--- config.mk ---
export PLATFORM = asap7
export DESIGN_NAME = rb_sequencer
export DESIGN_NICKNAME = d
export VERILOG_FILES = /design/src/rtl/rb_sequencer_pkg.sv /design/src/rtl/rb_alu.sv /design/src/rtl/rb_sequencer.sv
export SDC_FILE = /design/constraint.sdc
export NUM_CORES = 1
export LEC_CHECK = 0
export BUFFER_PORTS_ARGS = -buffer_cell BUFx4_ASAP7_75t_R
export CELL_PAD_IN_SITES_DETAIL_PLACEMENT = 1
export CELL_PAD_IN_SITES_GLOBAL_PLACEMENT = 2
export CORE_MARGIN = 1
export CORE_UTILIZATION = 35
export CORNER = TC
export CTS_BUF_LIST = BUFx8_ASAP7_75t_R
export DETAILED_ROUTE_END_ITERATION = 8
export HOLD_SLACK_MARGIN = 3.0
export PLACE_DENSITY_LB_ADDON = 0.25
export SETUP_SLACK_MARGIN = 5.0
export SYNTH_ARGS = -nofsm -noshare
export SYNTH_HDL_FRONTEND = slang
export SYNTH_SLANG_ARGS = --single-unit
--- constraint.sdc ---
# times in ps, capacitances in fF
create_clock -name clk -period 500 [get_ports clk]
set_input_delay 75 -clock clk [delete_from_list [all_inputs] [get_ports clk]]
set_output_delay 75 -clock clk [all_outputs]
set_load 2 [all_outputs]
--- src/rtl/rb_sequencer_pkg.sv ---
// Shared definitions for the register-bank sequencer: FSM state encoding,
// opcode constants and instruction field positions.
package rb_sequencer_pkg;

    typedef enum logic [1:0] {
        S_IDLE = 2'd0,
        S_READ = 2'd1,
        S_WB   = 2'd2,
        S_ACK  = 2'd3
    } state_t;

    typedef logic [3:0] opcode_t;

    localparam opcode_t OP_NOP = 4'd0;
    localparam opcode_t OP_ADD = 4'd1;
    localparam opcode_t OP_SUB = 4'd2;
    localparam opcode_t OP_AND = 4'd3;
    localparam opcode_t OP_OR  = 4'd4;
    localparam opcode_t OP_XOR = 4'd5;
    localparam opcode_t OP_NOT = 4'd6;
    localparam opcode_t OP_SLL = 4'd7;
    localparam opcode_t OP_SRL = 4'd8;
    localparam opcode_t OP_SRA = 4'd9;
    localparam opcode_t OP_SLT = 4'd10;
    localparam opcode_t OP_MOV = 4'd11;

    // Instruction word layout: [15:12] op, [11:9] rd, [8:6] rs, [5:3] rt, [2:0] reserved
    localparam int INSTR_W = 16;
    localparam int OP_LSB  = 12;
    localparam int OP_W    = 4;
    localparam int RD_LSB  = 9;
    localparam int RS_LSB  = 6;
    localparam int RT_LSB  = 3;
    localparam int RSVD_W  = 3;

endpackage

--- src/rtl/rb_alu.sv ---
// Combinational ALU for the sequencer: computes Z from op/A/B with modulo
// 2^DW wrap and flags opcodes 12-15 as illegal.
module rb_alu
    import rb_sequencer_pkg::*;
#(
    parameter int DW = 32
) (
    input  logic [3:0]    op_i,
    input  logic [DW-1:0] a_i,
    input  logic [DW-1:0] b_i,
    output logic [DW-1:0] z_o,
    output logic          illegal_o
);

    logic signed [DW-1:0] a_s;
    logic signed [DW-1:0] b_s;
    logic [4:0]           shamt;

    assign a_s   = a_i;
    assign b_s   = b_i;
    assign shamt = b_i[4:0];

    // Opcode decode; NOP yields zero and leaves the write-back decision to the FSM
    always_comb begin
        z_o       = '0;
        illegal_o = 1'b0;
        case (op_i)
            OP_NOP: z_o = '0;
            OP_ADD: z_o = a_i + b_i;
            OP_SUB: z_o = a_i - b_i;
            OP_AND: z_o = a_i & b_i;
            OP_OR:  z_o = a_i | b_i;
            OP_XOR: z_o = a_i ^ b_i;
            OP_NOT: z_o = ~a_i;
            OP_SLL: z_o = a_i << shamt;
            OP_SRL: z_o = a_i >> shamt;
            OP_SRA: z_o = a_s >>> shamt;
            OP_SLT: z_o = {{(DW-1){1'b0}}, (a_s < b_s)};
            OP_MOV: z_o = a_i;
            default: illegal_o = 1'b1;
        endcase
    end

endmodule

--- src/rtl/rb_sequencer.sv ---
// Initiator-side controller for the 8x32 register bank: accepts an
// instruction, reads rs/rt, computes Z, writes back to rd and waits for
// the bank's DONE (bounded by DONE_TMO) before reporting completion.
module rb_sequencer
    import rb_sequencer_pkg::*;
#(
    parameter int DW       = 32,
    parameter int AW       = 3,
    parameter int DONE_TMO = 4,
    parameter int CNTW     = 16
) (
    input  logic               clk,
    input  logic               rst,
    input  logic               instr_valid,
    input  logic [INSTR_W-1:0] instr,
    output logic               instr_ready,
    output logic [AW-1:0]      src1,
    output logic [AW-1:0]      src2,
    input  logic [DW-1:0]      A,
    input  logic [DW-1:0]      B,
    output logic [AW-1:0]      dest,
    output logic [DW-1:0]      Z,
    output logic               WR,
    input  logic               DONE,
    output logic [DW-1:0]      result,
    output logic               result_valid,
    output logic               err,
    output logic [CNTW-1:0]    retired
);

    localparam int TW = $clog2(DONE_TMO + 1);

    state_t          state_q;
    opcode_t         op_q;
    logic [AW-1:0]   rd_q;
    logic [TW-1:0]   tmo_q;
    logic [DW-1:0]   z_d;
    logic            alu_illegal;
    logic            unused_rsvd;

    // Reserved instruction bits carry no meaning
    assign unused_rsvd = ^instr[RSVD_W-1:0];

    assign instr_ready = (state_q == S_IDLE);

    rb_alu #(
        .DW (DW)
    ) u_alu (
        .op_i      (op_q),
        .a_i       (A),
        .b_i       (B),
        .z_o       (z_d),
        .illegal_o (alu_illegal)
    );

    // Sequencer FSM with timeout/retired counters and registered bank/result outputs
    always_ff @(posedge clk or posedge rst) begin
        if (rst) begin
            state_q      <= S_IDLE;
            op_q         <= OP_NOP;
            rd_q         <= '0;
            tmo_q        <= '0;
            src1         <= '0;
            src2         <= '0;
            dest         <= '0;
            Z            <= '0;
            WR           <= 1'b0;
            result       <= '0;
            result_valid <= 1'b0;
            err          <= 1'b0;
            retired      <= '0;
        end else begin
            result_valid <= 1'b0;
            err          <= 1'b0;
            case (state_q)
                S_IDLE: begin
                    if (instr_valid) begin
                        op_q    <= instr[OP_LSB +: OP_W];
                        rd_q    <= instr[RD_LSB +: AW];
                        src1    <= instr[RS_LSB +: AW];
                        src2    <= instr[RT_LSB +: AW];
                        state_q <= S_READ;
                    end
                end
                S_READ: begin
                    // A/B were sampled by the bank on the negedge after accept
                    if (alu_illegal) begin
                        err     <= 1'b1;
                        state_q <= S_IDLE;
                    end else if (op_q == OP_NOP) begin
                        result_valid <= 1'b1;
                        retired      <= retired + CNTW'(1);
                        state_q      <= S_IDLE;
                    end else begin
                        Z       <= z_d;
                        dest    <= rd_q;
                        WR      <= 1'b1;
                        state_q <= S_WB;
                    end
                end
                S_WB: begin
                    WR      <= 1'b0;
                    tmo_q   <= '0;
                    state_q <= S_ACK;
                end
                S_ACK: begin
                    if (DONE) begin
                        result       <= Z;
                        result_valid <= 1'b1;
                        retired      <= retired + CNTW'(1);
                        state_q      <= S_IDLE;
                    end else if (tmo_q == TW'(DONE_TMO - 1)) begin
                        err     <= 1'b1;
                        state_q <= S_IDLE;
                    end else begin
                        tmo_q <= tmo_q + TW'(1);
                    end
                end
                default: state_q <= S_IDLE;
            endcase
        end
    end

endmodule

[Word-level counts from Yosys, hierarchy flattened]
Cells that the tools add are included.
W data, S select, Z words.
Word-level totals
  input bits: 84
  flip-flop bits (word level): 104
  output and inout bits: 93
Cells by class
  add/sub/neg operators: 4
  shift operators: 3
  multiplexer cells: 25
  reductions and logical operators: 13
  equality and inequality tests: 23
  order comparisons: 1
  bitwise gates (word level): 5
Operators by type and width (count)
  $pmux W32 S11: 1
  $mux W16: 3
  $add A32 B32 Y32: 1
  $and A32 B32 Y32: 1
  $lt A32 B32 Y1: 1
  $not A32 Y32: 1
  $or A32 B32 Y32: 1
  $pmux W16 S2: 1
  $shl A32 B5 Y32: 1
  $shr A32 B5 Y32: 1
  $sshr A32 B5 Y32: 1
  $sub A32 B32 Y32: 1
  $xor A32 B32 Y32: 1
  $add A16 B1 Y16 const B: 1
  $eq A4 B3 Y1 const B: 4
  $eq A4 B4 Y1 const B: 4
  $ne A2 B2 Y1 const B: 7
  $reduce_or A12 Y1: 1
  $mux W2: 5
  $reduce_and A3 Y1: 3
  $eq A4 B2 Y1 const B: 2
  $mux W1: 8
  $pmux W2 S4: 1
  $mux W3: 2
  14 further kinds: 21

[Longest topological paths before layout]
Gate-level depths: netlist of the first run.
  depth in word-level cells: 4
  gate-level depth with buffers: 19
  mapped depth without buffers: 17

[Cells and area by module]
Synthesis of the first run repeated with hierarchy kept, for this count alone.
Second synthesis, totals
  cell total of the unflattened synthesis: 1976
  area total of the unflattened synthesis: 222.812 um2
Modules (own cells, without submodules)
  rb_alu: cells an instance 1512, area an instance 153.367 um2, instances 1, sequential area each 0.000 um2
  rb_sequencer: cells an instance 464, area an instance 69.445 um2, instances 1, sequential area each 39.424 um2

[Worst setup path after synthesis of the first run]
No wires, ideal clock.
  path kind: input to register
  start point: input port A[7]
  end point: register Z[31]
  data arrival time: 530.7 ps
  slack: -39.3 ps
  stages on the path: 17
  buffers on the path: 2
  cell sequence: BUFx2 -> XOR2x2 -> BUFx2 -> NOR2x1 -> AND3x1 -> OAI21x1 -> AND3x1 -> INVx1 -> AOI211x1 -> MAJx2 -> MAJx2 -> FAx1 -> AND2x2 -> AO32x1 -> AO221x1 -> OR4x1 -> OA22x2
On the way
  cells in the longest elaborated chain, start to end: 2
RTL lines
  from (decl): RTL line rb_sequencer.sv:19  | input logic [DW-1:0] A,
  $sub A32 B32 Y32 (tied with other cells): RTL line rb_alu.sv:30  | OP_SUB: z_o = a_i - b_i;
  $pmux W32 S11 (*): RTL line rb_alu.sv:27  | case (op_i)
  to (signal assigned): RTL line rb_sequencer.sv:95  | Z <= z_d;
  to (decl): RTL line rb_sequencer.sv:22  | output logic [DW-1:0] Z,
Mark *: on every way between the ends. The rest lies on a longest branch, timed or not.
A chain may end at the register's enable or synchronous reset.

[Final worst setup path of the first run]
  start point: input port A[21]
  end point: register Z[0]
On the way
  cells in the longest elaborated chain, start to end: 2
RTL lines
  $lt A32 B32 Y1 (tied with other cells): RTL line rb_alu.sv:38  | OP_SLT: z_o = {{(DW-1){1'b0}}, (a_s < b_s)};
  $pmux W32 S11 (*): RTL line rb_alu.sv:27
Marked as above.

==> results of run 1 <==
==> worst register-to-register path: cells and delay by family (launching register included) <==
kind / cells / stage delay (ps)
simple gates: 3 / 156
buf+inv: 3 / 107
compound gates: 3 / 102
flops: 1 / 81
==> logic make-up (layout without fill, tap and decap cells) <==
family                   Yosys count  count (layout)  synth area share (%)
other                              1             104                0.0195
AND/OR/NAND/NOR                  602             602                  24.0
adder cells (fa/ha/maj)           51              51                  3.08
buffers and inverters            369             634                  9.31
XOR/XNOR                          85              85                  6.08
AO/OA/AOI/OAI                    777             777                  39.9
flip-flops                       104             104                  17.6
==> report_power, final <==
| part | internal (mW) | total (mW) | switching, mW |
|---|---|---|---|
| Clock | 0.0772 | 0.176 | 0.0992 |
| Sequential | 0.411 | 0.484 | 0.0729 |
| Combinational | 0.740 | 1.50 | 0.762 |
| Total | 1.23 | 2.16 | 0.935 |
==> final timing paths <==
kind,startpoint,end,depth (start not counted)
setup / recovery,A[21],Z[0]$_DFFE_PP0P_,17
hold / removal,instr[7],src1[1]$_DFFE_PP0P_,2
setup reg to reg,op_q[0]$_DFFE_PP0P_,Z[24]$_DFFE_PP0P_,9
hold reg to reg,Z[28]$_DFFE_PP0P_,Z[28]$_DFFE_PP0P_,1
max in group asynchronous,rst,rd_q[0]$_DFFE_PP0P_,3
min in group asynchronous,rst,retired[9]$_DFFE_PP0P_,2
==> through the flow <==
stage	setup WS (ps)	setup TNS, ps
final	25.8	0
after global routing	14.3	0
after CTS	31.5	0
after detailed placement	-30.9	-70.3
after global placement	-30.1	-66.6
after floorplan	-2.63	-2.63
==> per-layer routing <==
metal,vias up,wire (microns),track usage [%],part of all wire [%]
M3,1288,3930,26.0,48
M1,7676,-,-,-
M6,2,7,0,0.085
M4,166,892,3.53,11
M5,4,206,2.36,2.5
M2,11938,3210,31.1,39
M7,-,0,0,0
==> state kept, by name, indices dropped and copies added, names as in the netlist <==
register and count:
op_q 4, WR 1, retired 16, rd_q 3, Z 32, src2 3, err 1, tmo_q 3
dest 3, src1 3, result_valid 1, result 32, state_q 2
==> placed cells by master (no fill, tap or decap), types with 35 or more instances in the layout <==
| cell type | n |
|---|---|
| AND2x2_ASAP7_75t_R | 135 |
| BUFx3_ASAP7_75t_R | 221 |
| NAND2x1_ASAP7_75t_R | 185 |
| TIEHIx1_ASAP7_75t_R | 104 |
| BUFx4_ASAP7_75t_R | 173 |
| OA21x2_ASAP7_75t_R | 168 |
| DFFASRHQNx1_ASAP7_75t_R | 104 |
| NOR2x1_ASAP7_75t_R | 58 |
| AO21x1_ASAP7_75t_R | 215 |
| OA211x2_ASAP7_75t_R | 140 |
| MAJx2_ASAP7_75t_R | 48 |
| AND3x1_ASAP7_75t_R | 56 |
| INVx1_ASAP7_75t_R | 203 |
| OAI21x1_ASAP7_75t_R | 35 |
| AOI21x1_ASAP7_75t_R | 40 |
| XNOR2x2_ASAP7_75t_R | 56 |
| OR2x2_ASAP7_75t_R | 40 |
| OR3x1_ASAP7_75t_R | 71 |
==> cell type report <==
| class | instances | area (sq um) |
|---|---|---|
| fill | 4316 | 368 |
| clock inverter | 6 | 0.889 |
| sequential | 104 | 39.4 |
| tap | 233 | 6.79 |
| clock buffer | 10 | 1.75 |
| inverter | 209 | 9.29 |
| timing repair buffer | 409 | 39.4 |
| multi-input combinational | 1515 | 164 |
| tie | 104 | 4.55 |
==> results.md, run 1 <==
| Parameter | This run | Unit |
|---|---|---|
| Result of the run | finished, final reports clean | - |
| Clock Root Buffer | BUFx8_ASAP7_75t_R | - |
| Cts-stage hold buffer count | 0 | - |
| Die Footprint | 747 | sq um |
| Final WL | 8.25 | mm |
| Final period util | 94.8 | % |
| Worst slew margin relative to its limit | 41.3 | % |
| Final design utilization | 42.0 | % |
| Hold Slack | 38.7 | ps |
| Average vias per placed instance | 8.14 | - |
| Per-cell routed wire length | 3.19 | microns |
| Core Region | 635 | sq um |
| Delay contributed by the slowest stage of the critical path | 54 | ps |
| Worst skew pair latency | 63 | ps |
| Static leakage | 216 | nW |
| HPWL after detailed placement | 6.90 | mm |
| Synth top cells by count | AO21x1_ASAP7_75t_R (215), INVx1_ASAP7_75t_R (209), NAND2x1_ASAP7_75t_R (185) | - |
| Slowest cell on the critical path | OR5x1_ASAP7_75t_R | - |
| Initial detailed-routing violation count | 645 | - |
| Share of layout cells above drive strength 1 | 46.8 | % |
| CTS tree | built | - |
| Largest net degree at the start of global routing | 82 | - |
| Setup slack of the most critical reg-to-reg path | 35 | ps |
| Critical path data required time | 551 | ps |
| Number of max-cap violations | 0 | - |
| Mapped cell area | 224 | sq um |
| Sequential share of the synthesized area | 17.6 | % |
| Fin crit period | 474 | ps |
| Wire length of the first global-routing pass | 11.7 | mm |
| Power consumption | 2.16 | mW |
| Placed inst area | 264 | sq um |
| Maximum clock rate | 2.11 | GHz |
| Family with the most delay on the worst path | simple AND/OR/NAND/NOR gates | - |
| Share of Yosys cell area claimed by the top area cell type | 17.6 | % |
| RSZ-0062 raised after global routing | false | - |
| Avg Inst Size Synth | 0.113 | sq um |
| I/O pin count | 177 | - |
| # port buffers | 173 | - |
| Critical setup path kind | in2reg | - |
| Post-synth top area cell | DFFASRHQNx1_ASAP7_75t_R | - |
| Biggest area contributors in the synthesized netlist | DFFASRHQNx1_ASAP7_75t_R (18%), AO21x1_ASAP7_75t_R (8.4%), OA21x2_ASAP7_75t_R (7.6%) | - |
| Number of nets at the end of the flow | 2439 | - |
| Clock Sinks | 104 | - |
| Number of buffers on the longest clock path | 2 | - |
| DRC violations left | 0 | - |
| Slew of the pin with the lowest slew margin | 188 | ps |
| CP startpoint kind | input port | - |
| Number of resized instances in the post-cts repair step | 0 | - |
| Final Setup Violations | 0 | - |
| H-tree levels | 3 | - |
| Worst hold path type | in2reg | - |
| Post-route antenna net violation count | 0 | - |
| Maximum clock skew at final layout | 7.73 | ps |
| Number of unique standard cell types used by synthesis | 45 | - |
| Total congestion overflow | 0 | - |
| Critical Path End Type | flop | - |
| Final Instance Area | 267 | sq um |
| Critical path cell sequence | BUFx4 -> XOR2x2 -> OR2x2 -> OR5x1 -> INVx1 -> AND2x2 -> AOI211x1 -> MAJx2 -> MAJx2 -> FAx1 -> INVx1 -> AND3x1 -> AO21x1 -> AO221x1 -> OR3x1 -> AO221x1 -> OA21x2 | - |
| Number of instances in the synthesized netlist | 1989 | - |
| Proportion of synthesized flip-flops having asynchronous set or reset | 100 | % |
| CTS clock-pin slew for the worst setup and hold paths | 26 | ps |
| Total CTS buffers | 9 | - |
| Max-slew violation total from the final report | 0 | - |
| Cell row count | 93 | - |
| Number of global-route vias before repair | 18884 | - |
| Antenna Cells | 0 | - |
| Die boundary height | 27.3 | microns |
| Most used flip-flop cell after synthesis | DFFASRHQNx1_ASAP7_75t_R | - |
| Power density relative to cell area | 8110 | nW/um^2 |
| Starting density of the core | 35.4 | % |
| Final instance count without filler cells | 2590 | - |
| Count of TritonRoute iterations in the first routing pass | 4 | - |
| Yosys warning count | 1 | - |
| Vias | 21074 | - |
| Number of cells in the design after placement | 2574 | - |
| Max rail drop VDD | 0.00284 | V |
| Most repeated cell in the gate-level netlist after synthesis | AO21x1_ASAP7_75t_R | - |
| Flop and latch count out of synthesis | 104 | - |
| Gpl congestion | 0.646 | - |
| Number of hold violations in the final report | 0 | - |
| Buffering stage count on the worst path with inverters included | 3 | - |
| Critical Path AT | 526 | ps |
| Die width | 27.3 | microns |
| Combined global-route utilization of all metal layers | 13.0 | % |
| Number of buffers inserted to repair setup after CTS | 0 | - |
| Critical Path Fanout Max | 2 | - |
| Layout overhead on the synthesized area | 18.7 | % |
No activity file was read; power rests on OpenSTA's default activity.
==> run 2, diff against run 1 <==
--- a/config.mk
+++ b/config.mk
@@ -5,6 +5,7 @@
 export SDC_FILE = /design/constraint.sdc
 export NUM_CORES = 1
 export LEC_CHECK = 0
+export ABC_AREA = 1
 export BUFFER_PORTS_ARGS = -buffer_cell BUFx4_ASAP7_75t_R
 export CELL_PAD_IN_SITES_DETAIL_PLACEMENT = 1
 export CELL_PAD_IN_SITES_GLOBAL_PLACEMENT = 2
==> results.md, run 2 <==
| Parameter | This run | Unit | Change |
|---|---|---|---|
| Result of the run | finished, final reports clean | - |  |
| I/O pin count | 177 | - | unchanged |
| Buffering stage count on the worst path with inverters included | 1 | - | -2 |
| NetSw | 1.16 | mW | +24% |
| Static leakage | 219 | nW | +1.2% |
| Final WL | 9.64 | mm | +17% |
| Biggest regs | Z x32, result x32, retired x16 | - |  |
| Critical path cell sequence | INVx6 -> NAND2x2 -> NOR2x2 -> NAND2x2 -> OAI21x1 -> NOR3x1 -> NAND2x1 -> NOR2x1 -> NAND3x1 -> NOR2x1 -> AOI21x1 | - |  |
| Power density relative to cell area | 7780 | nW/um^2 | -4.1% |
| Slew of the pin with the lowest slew margin | 246 | ps | +58.3 ps |
| Share of Yosys cell area claimed by the top area cell type | 15.0 | % | -2.6 points |
| Avg Inst Size Synth | 0.106 | sq um | -5.7% |
| Max rail drop VDD | 0.00235 | V | -17% |
| # port buffers | 173 | - | unchanged |
| Final Setup Violations | 0 | - | unchanged |
| Final period util | 91.9 | % | -3.0 points |
| Total congestion overflow | 0 | - | unchanged |
| Most used flip-flop cell after synthesis | DFFASRHQNx1_ASAP7_75t_R | - |  |
| Worst skew pair latency | 61 | ps | about the same |
| Vias | 23300 | - | +11% |
| Yosys warning count | 1 | - | unchanged |
| Per-cell routed wire length | 3.22 | microns | +0.97% |
| Post-synth top area cell | AOI21x1_ASAP7_75t_R | - |  |
| Int Pwr | 1.14 | mW | -7.3% |
| Number of resized instances in the post-cts repair step | 0 | - | unchanged |
| Sequential share of the synthesized area | 14.7 | % | -2.8 points |
| DRC violations left | 0 | - | unchanged |
| Family with the most delay on the worst path | simple AND/OR/NAND/NOR gates | - |  |
| Fin crit period | 459 | ps | -14.8 ps |
| Average vias per placed instance | 7.77 | - | -4.5% |
| Proportion of synthesized flip-flops having asynchronous set or reset | 100 | % | unchanged |
| Switching part of the total power | 50.5 | % | +7.3 points |
| Max-slew violation total from the final report | 0 | - | unchanged |
| Critical path data required time | 542 | ps | -9 ps |
| Mapped cell area | 267 | sq um | +19% |
| CP startpoint kind | flop | - |  |
| CTS tree | built | - |  |
| Gpl congestion | 0.653 | - | +1.1% |
| Number of instances in the synthesized netlist | 2512 | - | +26% |
| Largest net degree at the start of global routing | 69 | - | -16% |
| Number of nets at the end of the flow | 2824 | - | +16% |
| Number of buffers inserted to repair setup after CTS | 0 | - | unchanged |
| Layout overhead on the synthesized area | 10.6 | % |  |
| Critical Path End Type | flop | - |  |
| Core Region | 760 | sq um | +20% |
| Number of buffers on the longest clock path | 2 | - | unchanged |
| Cell row count | 102 | - | +9.7% |
| Number of hold violations in the final report | 0 | - | unchanged |
| Initial detailed-routing violation count | 289 | - | -55% |
| Count of TritonRoute iterations in the first routing pass | 4 | - | unchanged |
| Leading cell type in the layout, fill and taps excluded | NAND2x1_ASAP7_75t_R | - |  |
| Clock Power Share | 8.2 | % | about the same |
| Antenna Cells | 0 | - | unchanged |
| Total CTS buffers | 9 | - | unchanged |
| Critical Path AT | 501 | ps | -24 ps |
| Critical setup path kind | reg2reg | - |  |
| Combinational cell fraction of total power | 71.1 | % | +1.6 points |
| Combined global-route utilization of all metal layers | 13.1 | % | +0.11 points |
| Clock Root Buffer | BUFx8_ASAP7_75t_R | - |  |
| HPWL after detailed placement | 8.24 | mm | +19% |
| Slowest cell on the critical path | DFFASRHQNx1_ASAP7_75t_R | - |  |
| Number of unique standard cell types used by synthesis | 43 | - | -4.4% |
| Maximum clock skew at final layout | 6.29 | ps | -1.44 ps |
| Die boundary height | 29.6 | microns | +8.5% |
| Worst hold path type | in2reg | - |  |
| Flop and latch count out of synthesis | 104 | - | unchanged |
| Most repeated cell in the gate-level netlist after synthesis | NAND2x1_ASAP7_75t_R | - |  |
| Clock Sinks | 104 | - | unchanged |
| Synth top cells by count | NAND2x1_ASAP7_75t_R (379), AOI21x1_ASAP7_75t_R (343), INVx1_ASAP7_75t_R (321) | - |  |
| Wire length of the first global-routing pass | 13.6 | mm | +17% |
| Post-route antenna net violation count | 0 | - | unchanged |
| Number of max-cap violations | 0 | - | unchanged |
| Share of layout cells above drive strength 1 | 21.0 | % | -26 points |
| Cts-stage hold buffer count | 0 | - | unchanged |
| Maximum clock rate | 2.18 | GHz | +3.2% |
| Critical Path Fanout Max | 8 | - | +6 |
| Number of global-route vias before repair | 20961 | - | +11% |
| H-tree levels | 3 | - | unchanged |
| Worst slew margin relative to its limit | 23.1 | % | -18 points |
| CTS clock-pin slew for the worst setup and hold paths | 26 | ps | about the same |
| Flop pwr share | 20.8 | % | -1.6 points |
| Hold Slack | 40.8 | ps | +2.12 ps |
| Starting density of the core | 35.2 | % | -0.20 points |
| Commonest non-fill, non-tap cells in the layout | NAND2x1_ASAP7_75t_R (379), AOI21x1_ASAP7_75t_R (343), INVx1_ASAP7_75t_R (320), NOR2x1_ASAP7_75t_R (296), OAI21x1_ASAP7_75t_R (230) | - |  |
| Final TNS setup | 0 | ps | unchanged |
| Die width | 29.6 | microns | +8.5% |
| RSZ-0062 raised after global routing | false | - |  |
| Delay contributed by the slowest stage of the critical path | 107 | ps | +53 ps |
| Biggest area contributors in the synthesized netlist | AOI21x1_ASAP7_75t_R (15%), DFFASRHQNx1_ASAP7_75t_R (15%), NAND2x1_ASAP7_75t_R (12%) | - |  |
| Die Footprint | 878 | sq um | +18% |
-- run 2: path summary, 6_finish.rpt --
kind                                     startpoint                     to  slack, ps  cells past startpoint
worst min register to register     Z[2]$_DFFE_PP0P_       Z[2]$_DFFE_PP0P_         63                      1
worst max register to register  op_q[0]$_DFFE_PP0P_      Z[26]$_DFFE_PP0P_         41                     11
worst min-delay path                       instr[9]    rd_q[0]$_DFFE_PP0P_         41                      2
worst max-delay path            op_q[0]$_DFFE_PP0P_      Z[26]$_DFFE_PP0P_         41                     11
max in group asynchronous                       rst      Z[31]$_DFFE_PP0P_        328                      3
min in group asynchronous                       rst  result[9]$_DFFE_PP0P_         43                      2
-- run 2: area by class of cell --
| type | count | area [sq um] |
|---|---|---|
| sequential | 104 | 39.4 |
| clock inverter | 7 | 1.62 |
| inverter | 349 | 15.8 |
| fill | 5108 | 464 |
| clock buffer | 9 | 1.57 |
| tap | 256 | 7.46 |
| tie | 104 | 4.55 |
| timing repair buffer | 248 | 25.0 |
| multi-input combinational | 1921 | 200 |
-- run 2: cells by family after synthesis --
kind of cell,after synthesis,share of synthesized area (%)
buf+inv,486,10.3
xor+xnor,75,4.50
simple gates,984,34.5
other cells,1,0.0164
flops,104,14.7
compound gates,859,35.7
fa+ha+maj,3,0.229
-- run 2: per-stage QoR --
stage	worst slack [ps]	util, %	instances	area (sq um)	power (mW)
final	40.5	38.9	2998	296	2.30
after global routing	32.2	38.9	2998	296	2.39
after CTS	45.7	38.9	2998	296	2.31
after detailed placement	27.3	38.5	2982	293	2.12
after global placement	29.3	38.5	2982	293	2.10
after floorplan	52.3	-	2615	272	1.68
-- run 2: metal layers --
metal	track usage, %	routed length (microns)	vias up
M1	-	-	8489
M2	31.7	3950	13472
M3	27.1	4720	1197
M4	2.50	765	142
M5	1.99	207	0
M6	0	0	0
M7	0	0	-
-- run 2: power by group through the flow --
stage	clock, mW	sequential [mW]	combinational (mW)
2_1_floorplan	0	0.467	1.21
3_3_place_gp	0	0.485	1.62
3_5_place_dp	0	0.487	1.63
4_1_cts	0.193	0.479	1.63
5_1_grt	0.199	0.486	1.70
6_report	0.188	0.478	1.63
